### config.mk
export PLATFORM = asap7
export DESIGN_NAME = priority_scan_encoder
export DESIGN_NICKNAME = d
export VERILOG_FILES = /design/src/rtl/priority_scan_encoder.sv
export SDC_FILE = /design/constraint.sdc
export NUM_CORES = 1
export LEC_CHECK = 0
export BUFFER_PORTS_ARGS = -buffer_cell BUFx3_ASAP7_75t_R
export CAP_MARGIN = 20
export CORE_ASPECT_RATIO = 1.4
export CORE_MARGIN = 3
export CORE_UTILIZATION = 54
export CORNER = TC
export CTS_CLUSTER_SIZE = 8
export DETAILED_ROUTE_END_ITERATION = 8
export PLACE_DENSITY = 0.83
export RECOVER_POWER = 50
export SYNTH_ARGS = -nofsm -noshare
export SYNTH_HDL_FRONTEND = slang
export SYNTH_SLANG_ARGS = --single-unit
### constraint.sdc
# times in ps, capacitances in fF
create_clock -name clk -period 470 [get_ports clk]
set_clock_uncertainty 15 [all_clocks]
set_input_delay 47 -clock clk [delete_from_list [all_inputs] [get_ports clk]]
set_output_delay 47 -clock clk [all_outputs]
set_load 2 [all_outputs]
### src/rtl/priority_scan_encoder.sv
// priority_scan_encoder: accepts a word and emits the indices of its set bits,
// one per output handshake, in LSB-first or MSB-first priority order.
module priority_scan_encoder #(
   parameter int WIDTH = 8,
   parameter int LSB_FIRST = 1,
   localparam int POS_W = (WIDTH > 2) ? $clog2(WIDTH) : 1,
   localparam int CNT_W = $clog2(WIDTH + 1)
) (
   input  logic             clk,
   input  logic             rst_n,
   input  logic             abort,
   input  logic             in_valid,
   output logic             in_ready,
   input  logic [WIDTH-1:0] in_data,
   output logic             out_valid,
   input  logic             out_ready,
   output logic [POS_W-1:0] out_pos,
   output logic             out_last,
   output logic [CNT_W-1:0] out_count,
   output logic             zero_flag
);
   typedef enum logic {IDLE, SCAN} state_t;
   state_t state, state_nxt;
   logic [WIDTH-1:0] mask;
   logic [CNT_W-1:0] count, pop;
   logic [POS_W-1:0] pos;
   logic zero, single, in_xfer, out_xfer;
   assign in_xfer = in_valid & in_ready & ~abort;
   assign out_xfer = out_valid & out_ready;
   assign single = (mask != '0) && ((mask & (mask - WIDTH'(1))) == '0);
   assign out_count = count;
   assign zero_flag = zero;
   // Later loop iterations win, so scan from the low-priority end.
   always_comb begin
      pos = '0;
      for (int i = 0; i < WIDTH; i++)
         if (mask[(LSB_FIRST != 0) ? WIDTH-1-i : i]) pos = POS_W'((LSB_FIRST != 0) ? WIDTH-1-i : i);
   end
   always_comb begin
      pop = '0;
      for (int i = 0; i < WIDTH; i++) pop = pop + CNT_W'(in_data[i]);
   end
   always_ff @(posedge clk) state <= !rst_n ? IDLE : state_nxt;
   always_comb
      state_nxt = abort ? IDLE
                : (state == IDLE) ? ((in_xfer && in_data != '0) ? SCAN : IDLE)
                : ((out_xfer && out_last) ? IDLE : SCAN);
   always_comb begin
      in_ready = state == IDLE;
      out_valid = state == SCAN;
      out_last = out_valid & single;
      out_pos = out_valid ? pos : '0;
   end
   always_ff @(posedge clk)
      if (!rst_n) begin
         mask <= '0;
         count <= '0;
         zero <= 1'b0;
      end else begin
         zero <= in_xfer && in_data == '0;
         if (abort) mask <= '0;
         else if (in_xfer) begin
            mask <= in_data;
            count <= pop;
         end else if (out_xfer) mask <= out_last ? '0 : mask & ~(WIDTH'(1) << pos);
      end
endmodule

==> results of run 1 <==
[metal layers]
| metal | track usage (%) | wire length (um) | up-vias |
|---|---|---|---|
| M7 | 0 | 0 | - |
| M3 | 6.56 | 171 | 65 |
| M5 | 1.33 | 16 | 0 |
| M1 | - | - | 454 |
| M2 | 4.78 | 98 | 621 |
| M4 | 2.36 | 45 | 13 |
| M6 | 0 | 0 | 0 |
[worst max-delay path, cell delays in order]
cell and delay (ps):
BUFx3 16, INVx1 14, FAx1 60, FAx1 71
INVx1 19, FAx1 87, OR5x1 61, OA21x2 23
AO21x1 19, OA211x2 34
[flip-flops by register name, indices dropped and copies added, names as in the netlist]
signal / cells
out_valid: 1
out_count: 4
zero_flag: 1
mask: 8
[cell usage in the layout, fill, tap and decap left out]
cell / Yosys / layout
AND2x2: 10 / 10
AND2x4: 1 / 1
AND3x1: 4 / 4
AND4x1: 1 / 1
AND5x2: 1 / 1
AO21x1: 10 / 10
AO221x1: 2 / 2
AO22x1: 1 / 1
AO32x1: 2 / 2
AOI211x1: 1 / 1
AOI21x1: 5 / 5
BUFx2: 0 / 10
BUFx3: 0 / 18
BUFx4f: 0 / 1
DFFHQNx1: 14 / 14
FAx1: 3 / 3
INVx1: 20 / 21
MAJx2: 2 / 2
NAND2x1: 11 / 11
NOR2x1: 3 / 3
OA211x2: 8 / 8
OA21x2: 4 / 4
OAI21x1: 3 / 3
OR2x4: 1 / 1
OR3x1: 1 / 1
OR4x1: 1 / 1
OR5x1: 2 / 2
XNOR2x1: 1 / 1
XNOR2x2: 3 / 3
XOR2x2: 1 / 1
[power breakdown]
| group | switching [W] | internal, W |
|---|---|---|
| logic | 0.0000164 | 0.0000185 |
| registers | 0.00000124 | 0.0000372 |
| clock network | 0.0000119 | 0.0000104 |
[worst max path at each step]
stage	startpoint	to	slack (ps)
after detailed placement	in_data[1]	out_count[2]$_SDFFE_PN0P_	1
after CTS	in_data[1]	out_count[2]$_SDFFE_PN0P_	48
final	in_data[1]	out_count[2]$_SDFFE_PN0P_	45
after floorplan	in_data[1]	out_count[2]$_SDFFE_PN0P_	21
after global routing	in_data[1]	out_count[2]$_SDFFE_PN0P_	39
after global placement	in_data[1]	out_count[0]$_SDFFE_PN0P_	14
[cells by family after synthesis]
logic type,count (synthesis)
xor gates and xnor gates,5
and+or+nand+nor,36
DFF,14
adders and majority gates,5
buffers and inverters,22
AOI/OAI and AO/OA,36
[through the flow]
step	hold WS, ps	utilization, %	total power, W
after detailed placement	52.0	71.6	0.0000751
final	5.71	72.9	0.0000957
after floorplan	33.9	-	0.0000661
after global routing	3.22	72.9	0.0000982
after CTS	0.360	73.0	0.0000960
after global placement	51.7	71.6	0.0000745
[area by class of cell]
| cell class | instances | area, um2 | share of cell area (%) |
|---|---|---|---|
| Tap cell | 42 | 1.22 | 6.86 |
| Clock buffer | 4 | 0.335 | 1.88 |
| Timing Repair Buffer | 25 | 2.08 | 11.7 |
| Multi-Input combinational cell | 82 | 9.20 | 51.6 |
| Inverter | 21 | 0.919 | 5.15 |
| Sequential cell | 14 | 4.08 | 22.9 |
==> metrics.md, run 1 <==
| Metric | Value |
|---|---|
| XOR/XNOR share of the synthesized area | 5.69% |
| Largest net degree at the start of global routing | 11 |
| Die width | 10.4 um |
| Post-route cell area | 17.8 um2 |
| Worst Path Max Fanout | 4 |
| WL/cell | 1.77 um |
| Final worst-path setup slack | 45.4 ps |
| First-pass GRT wire length | 505 um |
| Synthesized area per cell | 0.122 um2 |
| Top post-synthesis cells by count | INVx1 (20), DFFHQNx1 (14), NAND2x1 (11) |
| Final Cycle Share | 90.3% |
| Final min period | 425 ps |
| TritonRoute pass-1 iters | 4 |
| End of the worst register-to-register path | out_valid$_SDFF_PP0_ |
| Full die area | 125 um2 |
| Largest cells by area after synthesis | DFFHQNx1 (28%), NAND2x1 (6.7%), OA211x2 (6.5%) |
| Pleak | 15.5 nW |
| Simple-Gate Fraction of Synth Area | 24.6% |
| Layout filler cell count | 142 |
| Reg clk slew, reported paths | 29 ps |
| Row count | 21 |
| N_diodes | 0 |
| Cell Area, Placed | 17.5 um2 |
| Largest family of logic cells by synthesized area | compound AO/OA/AOI/OAI gates |
| Area Growth Syn to Fin | 24.3% |
| Register area share after synthesis | 28.4% |
| Routed vias | 1153 |
| Adder-cell share of the synthesized area | 6.09% |
| Syn_nets | 134 |
| IO buf count | 23 |
| Setup crit start kind | input pin |
| Nets | 163 |
| Post-CTS Setup Repair Bufs | 0 |
| CTS tree | built |
| WS Path Type | in2reg |
| Status | finished clean |
| Vias/cell | 6.13 |
| Hold Path Depth | 2 |
| Non-Filler Instances | 188 |
| Fraction of layout cells with a size suffix above 1 | 41.1% |
| DRT antenna net count | 0 |
| Synthesized flop and latch total | 14 |
| Die Ht | 12.1 um |
| Initial Util | 58.6% |
| Mapped cell area | 14.4 um2 |
| Core ar. | 24.5 um2 |
| Top FF cell, synth | DFFHQNx1 |
| Placed Cells incl. Taps | 183 |
| Max_slew headroom | 73.2% |
| R2R cell count | 5 |
| Setup TNS | 0 ps |
| Yosys warning count | 1 |
| Setup violations, final | 0 |
| Pre-CTS setup slack | 1.22 ps |
| Number of global-route vias before repair | 1098 |
| Total global-route track usage | 3.08% |
| Clock Tree Buf Depth | 2 |
| Cts repair resizes | 0 |
| Fmax | 2360 MHz |
| Synth Instances | 118 |
| Post-synthesis compound-gate area fraction | 27.7% |
| DR DRC count | 0 |
| Final Hold Vio Count | 0 |
| Ports | 24 |
| GRT overflow | 0 |
| Yosys top cell by area | DFFHQNx1 |
| Cts bufs inserted | 3 |
| Max-cap check violation count | 0 |
| Worst Hold Path EP | zero_flag$_SDFF_PN0_ |
| Hpwl dp | 293 um |
| Slew Viols, Final | 0 |
| R2r startpoint | mask[2]$_SDFFE_PP0P_ |
| Worst Path Required | 496 ps |
| Unique cell type count in the Yosys netlist | 29 |
| Drt total wl | 333 um |
| Drt initial violations | 28 |
| Crit path DAT | 451 ps |
| Clk Latency, worst-skew pair | 43 ps |
| Reg2Reg Setup Slack | 208 ps |
| Post-synth ARST share | 0% |
| Worst setup EP type | flip-flop |
| Most common cell in the netlist | INVx1 |
| Clock root buffer | BUFx2 |
| # clock sinks | 14 |
| Hold Crit Class | in2reg |
| Measured slew at the worst slew-check pin | 85.8 ps |
| HP Start | rst_n |
| Routability cong. | 0.535 |
| Pwr Density | 5360 nW/um2 |
| Number of H-tree levels | 1 |
| RSZ-0062 raised after global routing | false |
| Share of the synthesized area in the top cell type | 28.4% |
| Cts hold-fix bufs | 0 |
| Peak VDD IR | 0.00178 V |
(Power assumes the default switching activity.)
==> inputs of run 2 (changes only) <==
- CORE_ASPECT_RATIO: 1.4 -> default
==> metrics.md, run 2 (synthesis gave the netlist of run 1 again) <==
| Metric | Value |
|---|---|
| Status | finished clean (unchanged) |
| # clock sinks | 14 (unchanged) |
| GR Layer Usage M3 | 5.97% (was 6.56%) |
| Largest net degree at the start of global routing | 11 (unchanged) |
| Worst Hold Path EP | out_valid$_SDFF_PP0_ (was zero_flag$_SDFF_PN0_) |
| Post-CTS Setup Repair Bufs | 0 (unchanged) |
| Full die area | 124 um2 (was 125 um2) |
| CP max stage cell | FAx1 (unchanged) |
| Gr busiest metal | M2 (was M3) |
| Fmax | 2360 MHz (about the same) |
| Max_slew headroom | 73.0% (was 73.2%) |
| Number of H-tree levels | 1 (unchanged) |
| Drt initial violations | 5 (was 28) |
| Setup TNS | 0 ps (unchanged) |
| WL/cell | 1.81 um (was 1.77 um) |
| Clock root buffer | BUFx2 (unchanged) |
| DRT antenna net count | 0 (unchanged) |
| Clock Tree Buf Depth | 2 (unchanged) |
| Layout Utilization | 70.6% (was 72.9%) |
| HP Start | out_ready (was rst_n) |
| Hpwl dp | 276 um (was 293 um) |
| Cell-internal power | 0.0000660 W (was 0.0000661 W) |
| Final worst-path setup slack | 45.8 ps (was 45.4 ps) |
| Final Hold Vio Count | 0 (unchanged) |
| Worst Path Required | 495 ps (was 496 ps) |
| Hold Path Depth | 2 (unchanged) |
| DR DRC count | 0 (unchanged) |
| Setup violations, final | 0 (unchanged) |
| Routing usage on M4 | 1.49% (was 2.36%) |
| Pleak | 15.4 nW (was 15.5 nW) |
| Power Total | 0.0000954 W (was 0.0000957 W) |
| Largest reg by FF count | mask (unchanged) |
| Logic pwr share | 36.2% (was 36.5%) |
| Worst Path Max Fanout | 4 (unchanged) |
| R2R cell count | 5 (unchanged) |
| Drt total wl | 327 um (was 333 um) |
| Highest-count cells in the layout ignoring fill and taps | INVx1 (21), BUFx3 (18), DFFHQNx1 (14), NAND2x1 (11) (unchanged) |
| Setup crit start kind | input pin (unchanged) |
| Crit path DAT | 450 ps (was 451 ps) |
| First-pass GRT wire length | 505 um (unchanged) |
| R2r startpoint | mask[2]$_SDFFE_PP0P_ (unchanged) |
| Total global-route track usage | 3.12% (was 3.08%) |
| Nets | 162 (was 163) |
| Vias/cell | 6.56 (was 6.13) |
| Fraction of layout cells with a size suffix above 1 | 40.7% (was 41.1%) |
| Max reg flops | 8 (unchanged) |
| Area Growth Syn to Fin | 22.5% (was 24.3%) |
| Final min period | 424 ps (was 425 ps) |
| Worst setup EP type | flip-flop (unchanged) |
| TritonRoute pass-1 iters | 2 (was 4) |
| Cts bufs inserted | 3 (unchanged) |
| Die width | 11.2 um (was 10.4 um) |
| End of the worst register-to-register path | out_valid$_SDFF_PP0_ (unchanged) |
| Pre-CTS setup slack | -0.467 ps (was 1.22 ps) |
| GRT overflow | 0 (unchanged) |
| Peak VDD IR | 0.00202 V (was 0.00178 V) |
| Reg2Reg Setup Slack | 209 ps (was 208 ps) |
| Number of global-route vias before repair | 1093 (was 1098) |
| Hold Crit Class | in2reg (unchanged) |
| Reg clk slew, reported paths | 28 ps (was 29 ps) |
| Routed vias | 1187 (was 1153) |
| Commonest non-fill, non-tap cell in the layout | INVx1 (unchanged) |
| Cts hold-fix bufs | 0 (unchanged) |
| Slew Viols, Final | 0 (unchanged) |
| Sequential share of power | 40.3% (was 40.1%) |
| Clock group share of total power | 23.5% (was 23.4%) |
| Pwr Density | 5420 nW/um2 (was 5360 nW/um2) |
| Worst hold slack | 1.16 ps (was 5.71 ps) |
| Slowest Stage Delay on Critical Path | 78 ps (was 87 ps) |
| Switching Share | 30.8% (was 30.9%) |
| Die Ht | 11.2 um (was 12.1 um) |
| N_diodes | 0 (unchanged) |
| Initial Util | 57.6% (was 58.6%) |
| Ports | 24 (unchanged) |
| Final Cycle Share | 90.3% (about the same) |
| Routability cong. | 0.509 (was 0.535) |
| M2 usage | 6.32% (was 4.78%) |
| Measured slew at the worst slew-check pin | 86.3 ps (was 85.8 ps) |
| P_sw | 0.0000293 W (was 0.0000296 W) |
| WS Path Type | in2reg (unchanged) |
| Most used cell, CP | FAx1 (unchanged) |
| RSZ-0062 raised after global routing | false (unchanged) |
| CTS tree | built (unchanged) |
| Clk Latency, worst-skew pair | 43 ps (about the same) |
| Layout filler cell count | 148 (was 142) |
| Row count | 18 (was 21) |
| Cts repair resizes | 0 (unchanged) |
| Max-cap check violation count | 0 (unchanged) |
| Core ar. | 24.9 um2 (was 24.5 um2) |
| IO buf count | 23 (unchanged) |
| Crit-path cells | BUFx3 -> INVx1 -> FAx1 -> FAx1 -> INVx1 -> FAx1 -> BUFx3 -> NOR2x1 -> XOR2x2 -> XNOR2x2 -> OA211x2 (was BUFx3 -> INVx1 -> FAx1 -> FAx1 -> INVx1 -> FAx1 -> OR5x1 -> OA21x2 -> AO21x1 -> OA211x2) |
-- run 2: cell count changes in the layout (fill, tap and decap cells not counted) --
| cell | before | now |
|---|---|---|
| BUFx2 | 10 | 9 |
-- run 2: routing by layer --
layer,routed length [um],vias up
M5,12,0
M3,151,69
M2,119,653
M7,0,-
M6,0,0
M4,42,13
M1,-,452
-- run 2: power groups by stage --
| stage | sequential, W | clock [W] | combinational [W] |
|---|---|---|---|
| CTS | 0.0000384 | 0.0000223 | 0.0000351 |
| global placement | 0.0000399 | 0 | 0.0000343 |
| detailed placement | 0.0000399 | 0 | 0.0000350 |
| finish | 0.0000384 | 0.0000225 | 0.0000345 |
| global route | 0.0000385 | 0.0000235 | 0.0000362 |
| floorplan | 0.0000398 | 0 | 0.0000262 |
-- run 2: area by class of cell --
type	instances	area [um2]	area share, %
Sequential cell	14	4.08	23.2
Multi-Input combinational cell	82	9.20	52.3
Tap cell	36	1.05	5.97
Inverter	21	0.919	5.22
Timing Repair Buffer	24	2.01	11.4
Clock buffer	4	0.335	1.91
-- run 2: per-stage QoR --
step                instance area [um2]  std cells
detailed placement                 17.4        177
CTS                                17.7        181
finish                             17.6        181
global route                       17.6        181
global placement                   17.4        177
floorplan                          14.4        118
-- run 2: how the worst max path moves through the flow --
stage	from	cells past startpoint	slack, ps	endpoint
floorplan	in_data[1]	9	21	out_count[2]$_SDFFE_PN0P_
global placement	in_data[1]	11	13	out_count[1]$_SDFFE_PN0P_
detailed placement	in_data[1]	11	-0.5	out_count[1]$_SDFFE_PN0P_
CTS	in_data[1]	11	47	out_count[1]$_SDFFE_PN0P_
global route	in_data[1]	11	29	out_count[1]$_SDFFE_PN0P_
finish	in_data[1]	11	46	out_count[1]$_SDFFE_PN0P_
-- run 2: critical path: cells and delay by family --
family,cells,cell delay (ps)
compound gates,1,30
simple gates,1,12
buf+inv,4,77
xor+xnor,2,70
fa+ha+maj,3,212
==> inputs of run 3 (changes only) <==
==> constraint.sdc (replaced) <==
# times in ps, capacitances in fF
create_clock -name clk -period 470 [get_ports clk]
set_clock_uncertainty 15 [all_clocks]
set_input_delay 0 -clock clk [delete_from_list [all_inputs] [get_ports clk]]
set_output_delay 0 -clock clk [all_outputs]
set_load 2 [all_outputs]
==> metrics.md, run 3 (synthesis gave the netlist of run 1 again) <==
| Metric | Value |
|---|---|
| Clock Tree Buf Depth | 2 (unchanged) |
| Non-Filler Instances | 199 (was 181) |
| Cts bufs inserted | 3 (unchanged) |
| Setup TNS | 0 ps (unchanged) |
| Max reg flops | 8 (unchanged) |
| Pwr Density | 4870 nW/um2 (was 5420 nW/um2) |
| Clock root buffer | BUFx2 (unchanged) |
| Clock group share of total power | 18.9% (was 23.5%) |
| Post-CTS Setup Repair Bufs | 0 (unchanged) |
| Worst setup EP type | flip-flop (unchanged) |
| Fraction of layout cells with a size suffix above 1 | 47.2% (was 40.7%) |
| Max_slew headroom | 62.5% (was 73.0%) |
| Initial Util | 57.6% (unchanged) |
| Fmax | 2350 MHz (was 2360 MHz) |
| M3 wire len | 163 um (was 151 um) |
| Routed length on M2 | 111 um (was 119 um) |
| Drt initial violations | 14 (was 5) |
| Die Ht | 11.2 um (unchanged) |
| Nets | 181 (was 162) |
| Post-route cell area | 18.9 um2 (was 17.6 um2) |
| Commonest non-fill, non-tap cell in the layout | BUFx2 (was INVx1) |
| Highest-count cells in the layout ignoring fill and taps | BUFx2 (29), INVx1 (21), BUFx3 (17), DFFHQNx1 (14), NAND2x1 (11) (was INVx1 (21), BUFx3 (18), DFFHQNx1 (14), NAND2x1 (11)) |
| R2R cell count | 6 (was 5) |
| Routed vias | 1232 (was 1187) |
| Routability cong. | 0.500 (was 0.509) |
| Setup crit start kind | input pin (unchanged) |
| Worst Path Required | 494 ps (was 495 ps) |
| Cell Area, Placed | 17.3 um2 (was 17.4 um2) |
| Ports | 24 (unchanged) |
| Hpwl dp | 274 um (was 276 um) |
| Cts repair resizes | 0 (unchanged) |
| Final Cycle Share | 90.5% (was 90.3%) |
| Status | finished clean (unchanged) |
| Full die area | 124 um2 (unchanged) |
| Pleak | 16.7 nW (was 15.4 nW) |
| WL/cell | 1.70 um (was 1.81 um) |
| Peak VDD IR | 0.00227 V (was 0.00202 V) |
| Setup violations, final | 0 (unchanged) |
| M4 WL post-DR | 48 um (was 42 um) |
| RSZ-0062 raised after global routing | false (unchanged) |
| First-pass GRT wire length | 541 um (was 505 um) |
| Sequential share of power | 41.9% (was 40.3%) |
| WS Path Type | in2reg (unchanged) |
| N_diodes | 0 (unchanged) |
| Measured slew at the worst slew-check pin | 120 ps (was 86.3 ps) |
| Layout Utilization | 75.6% (was 70.6%) |
| Slew Viols, Final | 0 (unchanged) |
| Max-cap check violation count | 0 (unchanged) |
| Final min period | 425 ps (was 424 ps) |
| End of the worst register-to-register path | out_valid$_SDFF_PP0_ (unchanged) |
| Largest reg by FF count | mask (unchanged) |
| Worst hold slack | 1.56 ps (was 1.16 ps) |
| Vias/cell | 6.19 (was 6.56) |
| # clock sinks | 14 (unchanged) |
| Drt total wl | 339 um (was 327 um) |
| Final Hold Vio Count | 0 (unchanged) |
| Cell-internal power | 0.0000631 W (was 0.0000660 W) |
| Hold Crit Class | in2reg (unchanged) |
| Reg2Reg Setup Slack | 192 ps (was 209 ps) |
| Critical Path Source | in_data[1] (unchanged) |
| Number of global-route vias before repair | 1147 (was 1093) |
| Area Growth Syn to Fin | 31.3% (was 22.5%) |
| Reg clk slew, reported paths | 23 ps (was 28 ps) |
| Total global-route track usage | 3.32% (was 3.12%) |
| DR DRC count | 0 (unchanged) |
| R2r startpoint | mask[2]$_SDFFE_PP0P_ (unchanged) |
| CTS tree | built (unchanged) |
| TritonRoute pass-1 iters | 3 (was 2) |
| Switching Share | 31.2% (was 30.8%) |
| Core ar. | 24.9 um2 (unchanged) |
| Placed Cells incl. Taps | 176 (was 177) |
| Largest net degree at the start of global routing | 11 (unchanged) |
| Crit path capture | out_count[2]$_SDFFE_PN0P_ (was out_count[1]$_SDFFE_PN0P_) |
| P_sw | 0.0000287 W (was 0.0000293 W) |
| Clk Latency, worst-skew pair | 42 ps (was 43 ps) |
| Number of H-tree levels | 1 (unchanged) |
| Die width | 11.2 um (unchanged) |
| Logic pwr share | 39.2% (was 36.2%) |
| Cts hold-fix bufs | 19 (was 0) |
| Crit path DAT | 449 ps (was 450 ps) |
| IO buf count | 23 (unchanged) |
| Row count | 18 (unchanged) |
| GRT overflow | 0 (unchanged) |
| DRT antenna net count | 0 (unchanged) |
| Worst Path Max Fanout | 4 (unchanged) |
-- run 3: worst max-delay path, stage by stage --
cell and delay, ps:
BUFx2 14, BUFx3 17, INVx1 12, FAx1 65, FAx1 78, INVx1 20
FAx1 99, OR5x1 66, OA21x2 22, AO21x1 19, OA211x2 34
-- run 3: worst min path at each step --
stage / from / endpoint / slack, ps / cells past startpoint
4_1_cts: in_data[3] / mask[3]$_SDFFE_PP0P_ / 0.4 / 5
6_report: in_data[3] / mask[3]$_SDFFE_PP0P_ / 2 / 5
2_1_floorplan: rst_n / zero_flag$_SDFF_PN0_ / -13 / 1
3_3_place_gp: out_ready / out_valid$_SDFF_PP0_ / 5 / 2
3_5_place_dp: out_ready / out_valid$_SDFF_PP0_ / 6 / 2
5_1_grt: in_data[0] / mask[0]$_SDFFE_PP0P_ / 1 / 5
-- run 3: metrics by stage --
step | worst slack, ps | total power, W
3_3_place_gp | 34.7 | 0.0000731
4_1_cts | 44.1 | 0.0000922
5_1_grt | 31.0 | 0.0000949
6_report | 44.8 | 0.0000918
2_1_floorplan | 67.5 | 0.0000661
3_5_place_dp | 14.5 | 0.0000737
-- run 3: power groups by stage --
stage / registers, W / clock network, W / logic, W
floorplan: 0.0000398 / 0 / 0.0000262
global placement: 0.0000399 / 0 / 0.0000332
detailed placement: 0.0000400 / 0 / 0.0000337
CTS: 0.0000385 / 0.0000175 / 0.0000362
global route: 0.0000385 / 0.0000188 / 0.0000376
finish: 0.0000384 / 0.0000174 / 0.0000360
-- run 3: cell type report --
class | instances | area, um2
Sequential cell | 14 | 4.08
Tap cell | 36 | 1.05
Inverter | 21 | 0.919
Multi-Input combinational cell | 82 | 9.20
Clock buffer | 3 | 0.219
Timing Repair Buffer | 43 | 3.38
Fill cell | 143 | 6.08
-- run 3: per-layer routing --
metal  vias to the layer above  GRT usage [%]  part of all wire [%]
M7                           -              0                     0
M6                           0              0                     0
M5                           0           1.60                   4.7
M4                          12           1.97                    14
M3                          74           6.65                    48
M2                         658           5.99                    33
M1                         488              -                     -
